**config.mk**
```make
export PLATFORM = asap7
export DESIGN_NAME = vga_rect_fill
export DESIGN_NICKNAME = d
export VERILOG_FILES = /design/src/rtl/vga_rect_fill.sv
export SDC_FILE = /design/constraint.sdc
export NUM_CORES = 1
export LEC_CHECK = 0
export ABC_AREA = 1
export BUFFER_PORTS_ARGS = -buffer_cell BUFx2_ASAP7_75t_R
export CAP_MARGIN = 5
export CORE_MARGIN = 2
export CORE_UTILIZATION = 45
export CORNER = TC
export CTS_CLUSTER_DIAMETER = 25
export DETAILED_ROUTE_END_ITERATION = 7
export PLACE_DENSITY = 0.79
export SLEW_MARGIN = 20
export SYNTH_ARGS = -nofsm -noshare
export SYNTH_HDL_FRONTEND = slang
export SYNTH_SLANG_ARGS = --single-unit
```
**constraint.sdc**
```tcl
# times in ps, capacitances in fF
create_clock -name clk_i -period 360 [get_ports clk_i]
set_input_delay 72 -clock clk_i [delete_from_list [all_inputs] [get_ports clk_i]]
set_output_delay 72 -clock clk_i [all_outputs]
set_load 1 [all_outputs]
```
**src/rtl/vga_rect_fill.sv**
```systemverilog
// vga_rect_fill: rectangle-fill pixel-write generator for the VGA frame buffer.
// Accepts a fill command (inclusive corners + 2-bit colour) over valid/ready,
// clips it to the active area and walks it in raster order, issuing one
// pixel write per frame-buffer grant.
//
// Ports:
//   clk_i        single clock (frame-buffer write domain)
//   arstn_i      asynchronous active-low reset, synchronous release
//   cmd_valid_i  command valid
//   cmd_ready_o  block can accept a command (IDLE only)
//   cmd_x0_i/y0_i, cmd_x1_i/y1_i  inclusive corners
//   cmd_color_i  0 black, 1 white, 2 blue, 3 green
//   abort_i      terminate the current fill (FILL only)
//   we_o         pixel write request
//   wr_gnt_i     write accepted by the frame buffer
//   addr_x_o/addr_y_o/color_o  pixel being written
//   busy_o       not IDLE
//   done_o       one-cycle pulse at the end of every accepted command
//   aborted_o    last command was ended by abort
//   pix_cnt_o    writes granted for the current/last command
module vga_rect_fill #(
  parameter int unsigned COORD_W  = 11,
  parameter int unsigned H_ACTIVE = 1280,
  parameter int unsigned V_ACTIVE = 1024,
  parameter int unsigned CNT_W    = 22
) (
  input  logic               clk_i,
  input  logic               arstn_i,
  input  logic               cmd_valid_i,
  output logic               cmd_ready_o,
  input  logic [COORD_W-1:0] cmd_x0_i,
  input  logic [COORD_W-1:0] cmd_y0_i,
  input  logic [COORD_W-1:0] cmd_x1_i,
  input  logic [COORD_W-1:0] cmd_y1_i,
  input  logic [1:0]         cmd_color_i,
  input  logic               abort_i,
  output logic               we_o,
  input  logic               wr_gnt_i,
  output logic [COORD_W-1:0] addr_x_o,
  output logic [COORD_W-1:0] addr_y_o,
  output logic [1:0]         color_o,
  output logic               busy_o,
  output logic               done_o,
  output logic               aborted_o,
  output logic [CNT_W-1:0]   pix_cnt_o
);

  localparam logic [1:0] ST_IDLE = 2'd0;
  localparam logic [1:0] ST_FILL = 2'd1;
  localparam logic [1:0] ST_DONE = 2'd2;

  localparam logic [COORD_W-1:0] X_LAST = COORD_W'(H_ACTIVE - 1);
  localparam logic [COORD_W-1:0] Y_LAST = COORD_W'(V_ACTIVE - 1);

  logic [1:0]         state_q,   state_d;
  logic [COORD_W-1:0] x_q,       x_d;
  logic [COORD_W-1:0] y_q,       y_d;
  logic [COORD_W-1:0] x0_q,      x0_d;
  logic [COORD_W-1:0] xe_q,      xe_d;
  logic [COORD_W-1:0] ye_q,      ye_d;
  logic [1:0]         color_q,   color_d;
  logic [CNT_W-1:0]   cnt_q,     cnt_d;
  logic               aborted_q, aborted_d;

  // Clipped inclusive end corner of the incoming command.
  logic [COORD_W-1:0] xe_clip;
  logic [COORD_W-1:0] ye_clip;
  logic               cmd_empty;

  assign xe_clip   = (cmd_x1_i > X_LAST) ? X_LAST : cmd_x1_i;
  assign ye_clip   = (cmd_y1_i > Y_LAST) ? Y_LAST : cmd_y1_i;
  // Also covers x0/y0 lying entirely outside the active area.
  assign cmd_empty = (cmd_x0_i > xe_clip) || (cmd_y0_i > ye_clip);

  // State and datapath registers.
  always_ff @(posedge clk_i or negedge arstn_i) begin
    if (!arstn_i) begin
      state_q   <= ST_IDLE;
      x_q       <= '0;
      y_q       <= '0;
      x0_q      <= '0;
      xe_q      <= '0;
      ye_q      <= '0;
      color_q   <= '0;
      cnt_q     <= '0;
      aborted_q <= 1'b0;
    end else begin
      state_q   <= state_d;
      x_q       <= x_d;
      y_q       <= y_d;
      x0_q      <= x0_d;
      xe_q      <= xe_d;
      ye_q      <= ye_d;
      color_q   <= color_d;
      cnt_q     <= cnt_d;
      aborted_q <= aborted_d;
    end
  end

  // Next-state and datapath update.
  always_comb begin
    state_d   = state_q;
    x_d       = x_q;
    y_d       = y_q;
    x0_d      = x0_q;
    xe_d      = xe_q;
    ye_d      = ye_q;
    color_d   = color_q;
    cnt_d     = cnt_q;
    aborted_d = aborted_q;

    case (state_q)
      ST_IDLE: begin
        if (cmd_valid_i) begin
          color_d   = cmd_color_i;
          x0_d      = cmd_x0_i;
          xe_d      = xe_clip;
          ye_d      = ye_clip;
          cnt_d     = '0;
          aborted_d = 1'b0;
          if (cmd_empty) begin
            state_d = ST_DONE;
          end else begin
            x_d     = cmd_x0_i;
            y_d     = cmd_y0_i;
            state_d = ST_FILL;
          end
        end
      end

      ST_FILL: begin
        if (wr_gnt_i) begin
          if (cnt_q != '1) begin
            cnt_d = cnt_q + CNT_W'(1);
          end
          if ((x_q == xe_q) && (y_q == ye_q)) begin
            state_d = ST_DONE;
          end else if (x_q == xe_q) begin
            x_d = x0_q;
            y_d = y_q + COORD_W'(1);
          end else begin
            x_d = x_q + COORD_W'(1);
          end
        end
        // A grant in the abort cycle still counts and is the final write.
        if (abort_i) begin
          state_d   = ST_DONE;
          aborted_d = 1'b1;
        end
      end

      ST_DONE: begin
        state_d = ST_IDLE;
      end

      default: begin
        state_d = ST_IDLE;
      end
    endcase
  end

  // Status and handshake decode straight from the state register.
  assign cmd_ready_o = (state_q == ST_IDLE);
  assign we_o        = (state_q == ST_FILL);
  assign done_o      = (state_q == ST_DONE);
  assign busy_o      = (state_q != ST_IDLE);

  assign addr_x_o  = x_q;
  assign addr_y_o  = y_q;
  assign color_o   = color_q;
  assign pix_cnt_o = cnt_q;
  assign aborted_o = aborted_q;

endmodule
```
* Yosys cells after proc, flatten, opt, wreduce, memory -nomap -nowiden
Index checks and enable logic that the tools add are counted.
Storage, ports and cells: memories kept 0, bits in writable memories 0, bits in read-only memories 0, output and inout bits 51, bits in registers 82, latch bits 0, logic and storage cells 68
Cells by class: $lt $le $gt $ge 4, reductions and logical operators 11, equality and inequality tests 14, bitwise gates (word level) 0, multiplexer cells 27, $mul 0, div/mod/pow operators 0, add/subtract/negate cells 3, shift-type cells 0
Operators by type and width (count):
- $mux 11 | 12
- $mux 22 | 3
- $pmux 11 s2 | 2
- $pmux 22 s2 | 1
- $add 11x1->11 const B | 2
- $add 22x1->22 const B | 1
- $eq 11x11->1 | 2
- $gt 11x11->1 | 2
- $ne 22x22->1 const B | 1
- $gt 11x10->1 const B | 1
- $gt 11x11->1 const B | 1
- $mux 2 | 5
- $ne 2x2->1 const B | 4
- $ne 2x1->1 const B | 3
- $ne 3x2->1 const B | 2
- $reduce_and 3->1 | 2
- $reduce_and 6->1 | 1
- $reduce_and 5->1 | 1
- $pmux 2 s2 | 1
- $reduce_and 4->1 | 1
- $reduce_bool 2->1 | 2
- $eq 2x1->1 const B | 1
- $eq 2x2->1 const B | 1
- $logic_not 2->1 | 1
- 5 further kinds | 6

* Logic depth before layout (Yosys ltp)
Gate-level depths: netlist (run 1).
depth in word-level cells 7, mapped depth 15, mapped depth without buffers 12

* Least setup slack after synthesis (run 1)
Ideal clock, no wire load.
path kind input to register, from input port cmd_x1_i[10], to register x_q[5] (netlist: addr_x_o[5]), setup slack -21.0 ps, arrival time 358.5 ps, stages 12, buffers on the path 2, path through BUFx6f -> OAI21x1 -> NAND2x1 -> XOR2x2 -> NAND2x1 -> NOR2x1 -> NAND3x1 -> AOI21x1 -> OAI21x1 -> BUFx12f -> NAND3x1 -> NAND2x2
On the way: longest elaborated chain between the ends 6
Ends and longest elaborated chain:
- start: declaration | RTL line 33 | input logic [COORD_W-1:0] cmd_x1_i,
- $gt 11x11->1 | RTL line 70 | assign xe_clip = (cmd_x1_i > X_LAST) ? X_LAST : cmd_x1_i;
- $mux 11 (*) | RTL line 70
- $gt 11x11->1 (*) | RTL line 73 | assign cmd_empty = (cmd_x0_i > xe_clip) || (cmd_y0_i > ye_clip);
- $logic_or 1x1->1 (*) | RTL line 73
- $ne 2x2->1 (no line) (*)
- $reduce_and 5->1 (no line) (*)
- end signal: assignment | RTL line 79 | x_q <= '0;
- end signal: assignment | RTL line 89 | x_q <= x_d;
- end: declaration | RTL line 56 | logic [COORD_W-1:0] x_q, x_d;
Mark *: on every way between the ends. The rest lies on a longest branch, timed or not. A chain may end at the register's enable or synchronous reset.

* Worst setup path in the final report (run 1)
from register x_q[8] (netlist: addr_x_o[8]), to register y_q[0] (netlist: addr_y_o[0])
On the way: longest elaborated chain between the ends 4, elaborated cells between the ends (all ways) 5, those cells by class 3 x eq/ne; 2 x reduce/logical
Ends and longest elaborated chain:
- $eq 11x11->1 (*) | RTL line 136, 138
- $logic_and 1x1->1 | RTL line 136 | if ((x_q == xe_q) && (y_q == ye_q)) begin
- $ne 2x2->1 (no line)
- $reduce_and 6->1 (no line) (*)
- end signal: assignment | RTL line 90 | y_q <= y_d;
- end: declaration | RTL line 57 | logic [COORD_W-1:0] y_q, y_d;
Marks and branches as above.

==> metrics, run 1 <==
H-Tree Depth=3; number of cell rows=53; ant diodes=0; Post-Place Cell Area=114 um^2; Max-cap violations=0; sequential power share=0.316; # setup viols final=0; most frequent cells in the layout=INVx1 (107), BUFx2 (106), NAND2x1 (96), DFFASRHQNx1 (81), TIEHIx1 (81); synthesized area per cell=around 0.13 um^2; wire length per cell=1.94 um; simple-gate portion of the synthesized area=0.299; GRT overflow=0; Placement Setup Slack=-30.8 ps; DRT iter0 DRCs=157; Hold Vio Cnt, Final=0; CTS tree=done; total placed cells including tap cells=between 1000 and 1500; Clk pwr share=0.105; max-slew violations=0; CP Max Fanout=11; Peak Freq=2.90 GHz; DR DRC count=0; largest family of logic cells by synthesized area=simple AND/OR/NAND/NOR gates; Adder-Cell Fraction of Synth Area=0.00136; relative slew slack=0.453; Psw=between 0.6 and 0.7 mW; worst endpoint data arrival time=392 ps; critical path data required time=roughly 410 ps; uppermost layer routed=M5; Setup crit start kind=flip-flop; Combinational Power Share=0.579; vias in the first global route=between 6000 and 7000; iteration count of the initial detailed-routing pass=4; Post-DP HPWL=1700 um; first-pass GRT wire length=about 3300 um; die height=18.6 um; M4 Routed Length=~190 um; Final Power=1.47 mW; final worst setup slack=15.2 ps; wirelength, routed=about 2100 um; Hold-fix buffers, CTS=0; routed vias=between 7000 and 8000; Post-Layout Cell Count=1090; Setup crit end kind=flip-flop; Tightest Pin Transition=~180 ps; final instance area=116 um^2; M2 wire length=784 um; RSZ-0062 raised after global routing=false; fraction of layout cells with a size suffix above 1=0.275; die area=between 300 and 400 um^2; Worst Reg-to-Reg Cells=11; number of buffers created by CTS=9; die width=18.6 um; fin crit share=0.958; complex-gate fraction of the synthesized area=0.219; M3 wire length=1080 um; status=finished clean; Yosys Warn Count=1; CP max stage delay=74 ps; Crit Path Class=reg -> reg; Layout area overhead=19.7%; worst-skew pair later-pin latency=between 60 and 70 ps; largest net degree at the start of global routing=52; Slowest-stage cell, CP=DFFASRHQNx1; Root Driver=BUFx4; most common cell after layout, fill and taps aside=INVx1; Hold Path Class=in -> async; post-DR vias/cell=6.57; XOR/XNOR Fraction of Synth Area=0.0748; ordered list of cells on the worst path=XNOR2x2 -> NAND3x1 -> NOR2x1 -> INVx1 -> NOR2x1 -> INVx2 -> OAI21x1 -> AOI21x1 -> BUFx3 -> NAND3x1 -> NAND2x1; P_leak=around 80 nW; RePlAce Congestion=roughly 0.57; Starting Density=0.463; # IOs=~100; Mapped Area=a little under 100 um^2; Synth Register Bits=81; Sw Ratio=0.437; Cells after Synth=760; IO buf count=101; library cells used by synthesis=29; clock skew=approximately 4.3 ps; Core Region=209 um^2; CTS sink cnt=between 80 and 90; Internal=approximately 0.83 mW; min cycle time layout=345 ps; sequential area share after synthesis=0.318; fin nets=just over 1000; worst vdd ir=4.03 mV; Worst-path clk slew=23 ps; antenna-violating nets left=0; Total GRT Usage=0.0740; PD cells=around 13000 nW/um^2; clock buffer depth=2
-- critical path: cells and delay by family, from the launching register on --
kind / cells / cell delay (ps)
simple gates: 5 / 84
compound gates: 2 / 36
buf+inv: 3 / 85
xor+xnor: 1 / 43
flops: 1 / 74
-- Yosys cell counts (all sizes together) --
cell       count  area share
NOR3          10       0.017
XOR2          33       0.055
AOI22          1      0.0015
OAI22          5      0.0076
OA21          12       0.013
AO21          70       0.063
MAJ            1      0.0014
AND4           1      0.0011
AND2          19       0.017
AO32           1      0.0012
NOR2          73       0.066
NAND3         40       0.066
DFFASRHQN     81        0.32
AOI21         35       0.042
INV          112       0.051
XNOR2         12       0.020
BUF           34       0.035
OR3           18       0.016
TIEHI          1     0.00045
OR2            1     0.00091
OAI21         75       0.091
OR4            2      0.0021
AND3          25       0.023
NAND2         98       0.090
-- sequential cells by signal, indices dropped and copies added, names as in the netlist --
| register | count |
|---|---|
| aborted_o | 1 |
| xe_q | 11 |
| state_q | 2 |
| addr_y_o | 11 |
| ye_q | 10 |
| addr_x_o | 11 |
| color_o | 2 |
| pix_cnt_o | 22 |
| x0_q | 11 |
-- timing repair --
action / 4_1_cts / 5_1_grt
setup buffers: 0 / 3
endpoints found under the setup margin: 7 / 11
pin swaps: 1 / 2
gates resized for setup: 1 / 2
-- power by group through the flow --
stage / clock network, mW / logic [mW] / registers (mW)
floorplan: 0 / 0.701 / 0.460
global placement: 0 / 0.842 / 0.469
detailed placement: 0 / 0.852 / 0.471
CTS: 0.156 / 0.854 / 0.464
global route: 0.165 / 0.893 / 0.471
finish: 0.155 / 0.850 / 0.464
-- path summary, 6_finish.rpt --
path	start	to	slack, ps
worst max-delay path	addr_x_o[8]$_DFFE_PN0P_	addr_y_o[0]$_DFFE_PN0P_	15
worst max register to register	addr_x_o[8]$_DFFE_PN0P_	addr_y_o[0]$_DFFE_PN0P_	15
max in group asynchronous	arstn_i	xe_q[3]$_DFFE_PN0P_	252
worst min register to register	pix_cnt_o[21]$_DFFE_PN0P_	pix_cnt_o[21]$_DFFE_PN0P_	57
min in group clk_i	cmd_color_i[0]	color_o[0]$_DFFE_PN0P_	25
worst min-delay path	arstn_i	x0_q[9]$_DFFE_PN0P_	17
-- metrics by stage --
stage | hold WS, ps | utilization | TNS, ps
5_1_grt | 14.4 | 0.554 | 0
4_1_cts | 15.8 | 0.552 | 0
6_report | 16.7 | 0.554 | 0
2_1_floorplan | 50.8 | - | -255
3_3_place_gp | 57.9 | 0.544 | -430
3_5_place_dp | 58.3 | 0.544 | -623
-- logic make-up after synthesis --
family / count (synthesis)
fa+ha+maj: 1
compound gates: 199
flops: 81
buf+inv: 146
other cells: 1
xor+xnor: 45
simple gates: 287
-- final cells by class --
| type | instances | area, um^2 |
|---|---|---|
| Clock buffer | 15 | 1.46 |
| Fill cell | 1133 | 93.0 |
| Inverter | 112 | 4.97 |
| Multi-Input combinational cell | 532 | 58.5 |
| Sequential cell | 81 | 30.7 |
| Tap cell | 106 | 3.09 |
| Tie cell | 81 | 3.54 |
| Timing Repair Buffer | 163 | 13.3 |
-- per-layer routing --
layer,vias up,global-route usage
M6,0,0
M4,66,0.0185
M2,3942,0.165
M1,2793,-
M5,0,0.0192
M7,-,0
M3,355,0.156
(Power assumes the default switching activity.)
==> run 2, diff against run 1 <==
--- a/config.mk
+++ b/config.mk
@@ -5,7 +5,7 @@
 export SDC_FILE = /design/constraint.sdc
 export NUM_CORES = 1
 export LEC_CHECK = 0
-export ABC_AREA = 1
+export ABC_AREA = 0
 export BUFFER_PORTS_ARGS = -buffer_cell BUFx2_ASAP7_75t_R
 export CAP_MARGIN = 5
 export CORE_MARGIN = 2
@@ -13,7 +13,7 @@
 export CORNER = TC
 export CTS_CLUSTER_DIAMETER = 25
 export DETAILED_ROUTE_END_ITERATION = 7
-export PLACE_DENSITY = 0.79
+export PLACE_DENSITY = 0.8
 export SLEW_MARGIN = 20
 export SYNTH_ARGS = -nofsm -noshare
 export SYNTH_HDL_FRONTEND = slang
==> metrics, run 2 <==
status=finished with violations; failing checks=negative setup slack; iteration count of the initial detailed-routing pass=4; Core Region=179 um^2; Setup crit end kind=flip-flop; Peak Freq=2.53 GHz; H-Tree Depth=3; sequential area share after synthesis=0.370; fin nets=959; worst vdd ir=around 3.6 mV; number of cell rows=49; PD cells=13700 nW/um^2; total placed cells including tap cells=approximately 980; die area=309 um^2; IO buf count=101; die height=17.6 um; Hold-fix buffers, CTS=0; GRT overflow=0; max reg flops=22; Hold Path Class=in -> async; ys async rst share=1.00; DRT iter0 DRCs=176; clock buffer depth=2; ranking of synthesized cells by area=DFFASRHQNx1 (37%), AO21x1 (5.9%), INVx1 (5.2%), XNOR2x2 (4.8%), OA21x2 (4.7%); Mapped Area=between 80 and 90 um^2; Final Power=~1.5 mW; library cells used by synthesis=39; RSZ-0062 raised after global routing=true; final worst setup slack=-34.7 ps; Root Driver=BUFx4; min cycle time layout=between 300 and 400 ps; CTS sink cnt=81; clock skew=5.46 ps; ant diodes=0; Layout area overhead=28.9%; critical path data required time=408 ps; number of buffers created by CTS=9; relative slew slack=0.513; Post-DP HPWL=1650 um; Tightest Pin Transition=between 150 and 200 ps; routed vias=a little over 7000; fraction of layout cells with a size suffix above 1=0.382; synthesized area per cell=roughly 0.13 um^2; worst-skew pair later-pin latency=67 ps; R2R Setup Slk=-35 ps; Synth area leader=DFFASRHQNx1; Cells after Synth=635; first-pass GRT wire length=~3300 um; most common cell after layout, fill and taps aside=BUFx3; antenna-violating nets left=0; # setup viols final=24; worst endpoint data arrival time=between 400 and 500 ps; Yosys Warn Count=1; share of the synthesized area in the top cell type=0.370; top post-synthesis cells by count=INVx1 (98), DFFASRHQNx1 (81), AO21x1 (56); Starting Density=0.464; Total GRT Usage=0.0813; Crit Path Class=reg -> reg; Worst-path clk slew=29 ps; Synth Register Bits=81; die width=17.6 um; Hold Vio Cnt, Final=0; top-count cell post-synth=INVx1; Post-Layout Cell Count=1011; P_leak=81.5 nW; largest net degree at the start of global routing=55; max-slew violations=0; most frequent cells in the layout=BUFx3 (104), BUFx2 (101), INVx1 (96), DFFASRHQNx1 (81), TIEHIx1 (81); top_reg_cell synth=DFFASRHQNx1; Setup crit start kind=flip-flop; # IOs=between 100 and 150; CP Max Fanout=4; CTS tree=done; wire length per cell=2.06 um; RePlAce Congestion=0.584; vias in the first global route=6519; post-DR vias/cell=7.07; wirelength, routed=2080 um; DR DRC count=0; fin crit share=1.10; setup_tns=-511 ps; Max-cap violations=0
-- run 2: cells by family after synthesis --
family                    count (synthesis)  synth area share
buffers and inverters                   132            0.0833
AOI/OAI and AO/OA                       192             0.261
DFF                                      81             0.370
xor gates and xnor gates                 28            0.0541
other                                     1          0.000527
and+or+nand+nor                         201             0.231
-- run 2: report_power, final --
group	switching (mW)	total, mW	internal, mW
Combinational	0.389	0.823	0.433
Clock	0.0996	0.183	0.0839
Sequential	0.0848	0.458	0.373
Total	0.574	1.46	0.890
-- run 2: through the flow --
step / cell area, um^2 / util / hold WS (ps) / setup WS, ps
6_report: 107 / 0.599 / 21.1 / -34.7
5_1_grt: 107 / 0.599 / 18.1 / -41.3
4_1_cts: 106 / 0.595 / 22.8 / -30.3
3_5_place_dp: 104 / 0.580 / 59.6 / -37.5
3_3_place_gp: 104 / 0.580 / 59.0 / -34.3
2_1_floorplan: 86.9 / - / 50.8 / -57.8
-- run 2: path summary, 6_finish.rpt --
| kind | start | depth (start not counted) | to |
|---|---|---|---|
| min in group clk_i | cmd_x0_i[7] | 2 | x0_q[7]$_DFFE_PN0P_ |
| hold / removal | arstn_i | 1 | color_o[0]$_DFFE_PN0P_ |
| max in group asynchronous | arstn_i | 2 | xe_q[2]$_DFFE_PN0P_ |
| setup reg to reg | pix_cnt_o[5]$_DFFE_PN0P_ | 8 | pix_cnt_o[18]$_DFFE_PN0P_ |
| setup / recovery | pix_cnt_o[5]$_DFFE_PN0P_ | 8 | pix_cnt_o[18]$_DFFE_PN0P_ |
| hold reg to reg | xe_q[4]$_DFFE_PN0P_ | 1 | xe_q[4]$_DFFE_PN0P_ |
-- run 2: worst max-delay path, stage by stage (launching register included) --
cell	delay, ps
DFFASRHQNx1	66
OR4x1	47
OR5x1	52
OR5x1	54
OR5x1	62
NAND2x2	23
OR3x1	22
OR2x2	21
AND3x2	27
-- run 2: cell type report --
class / instances / area (um^2)
Clock inverter: 4 / 0.394
Tap cell: 98 / 2.86
Fill cell: 930 / 71.7
Clock buffer: 12 / 1.50
Tie cell: 81 / 3.54
Timing Repair Buffer: 215 / 17.9
Multi-Input combinational cell: 421 / 45.6
Sequential cell: 81 / 30.7
Inverter: 99 / 4.37
-- run 2: routing by layer --
layer / vias up / global-route usage / wire length [um]
M1: 2707 / - / -
M2: 3807 / 0.181 / 729
M3: 561 / 0.162 / 1000
M4: 76 / 0.0239 / 260
M5: 0 / 0.0294 / 90
M6: 0 / 0 / 0
M7: - / 0 / 0
-- run 2: timing repair --
action                                  in CTS  in global routing
setup buffers                                7                  6
endpoints found under the hold margin        0                  0
endpoints found under the setup margin      26                 28
gates resized for setup                      2                  6
pin swaps                                    4                 15
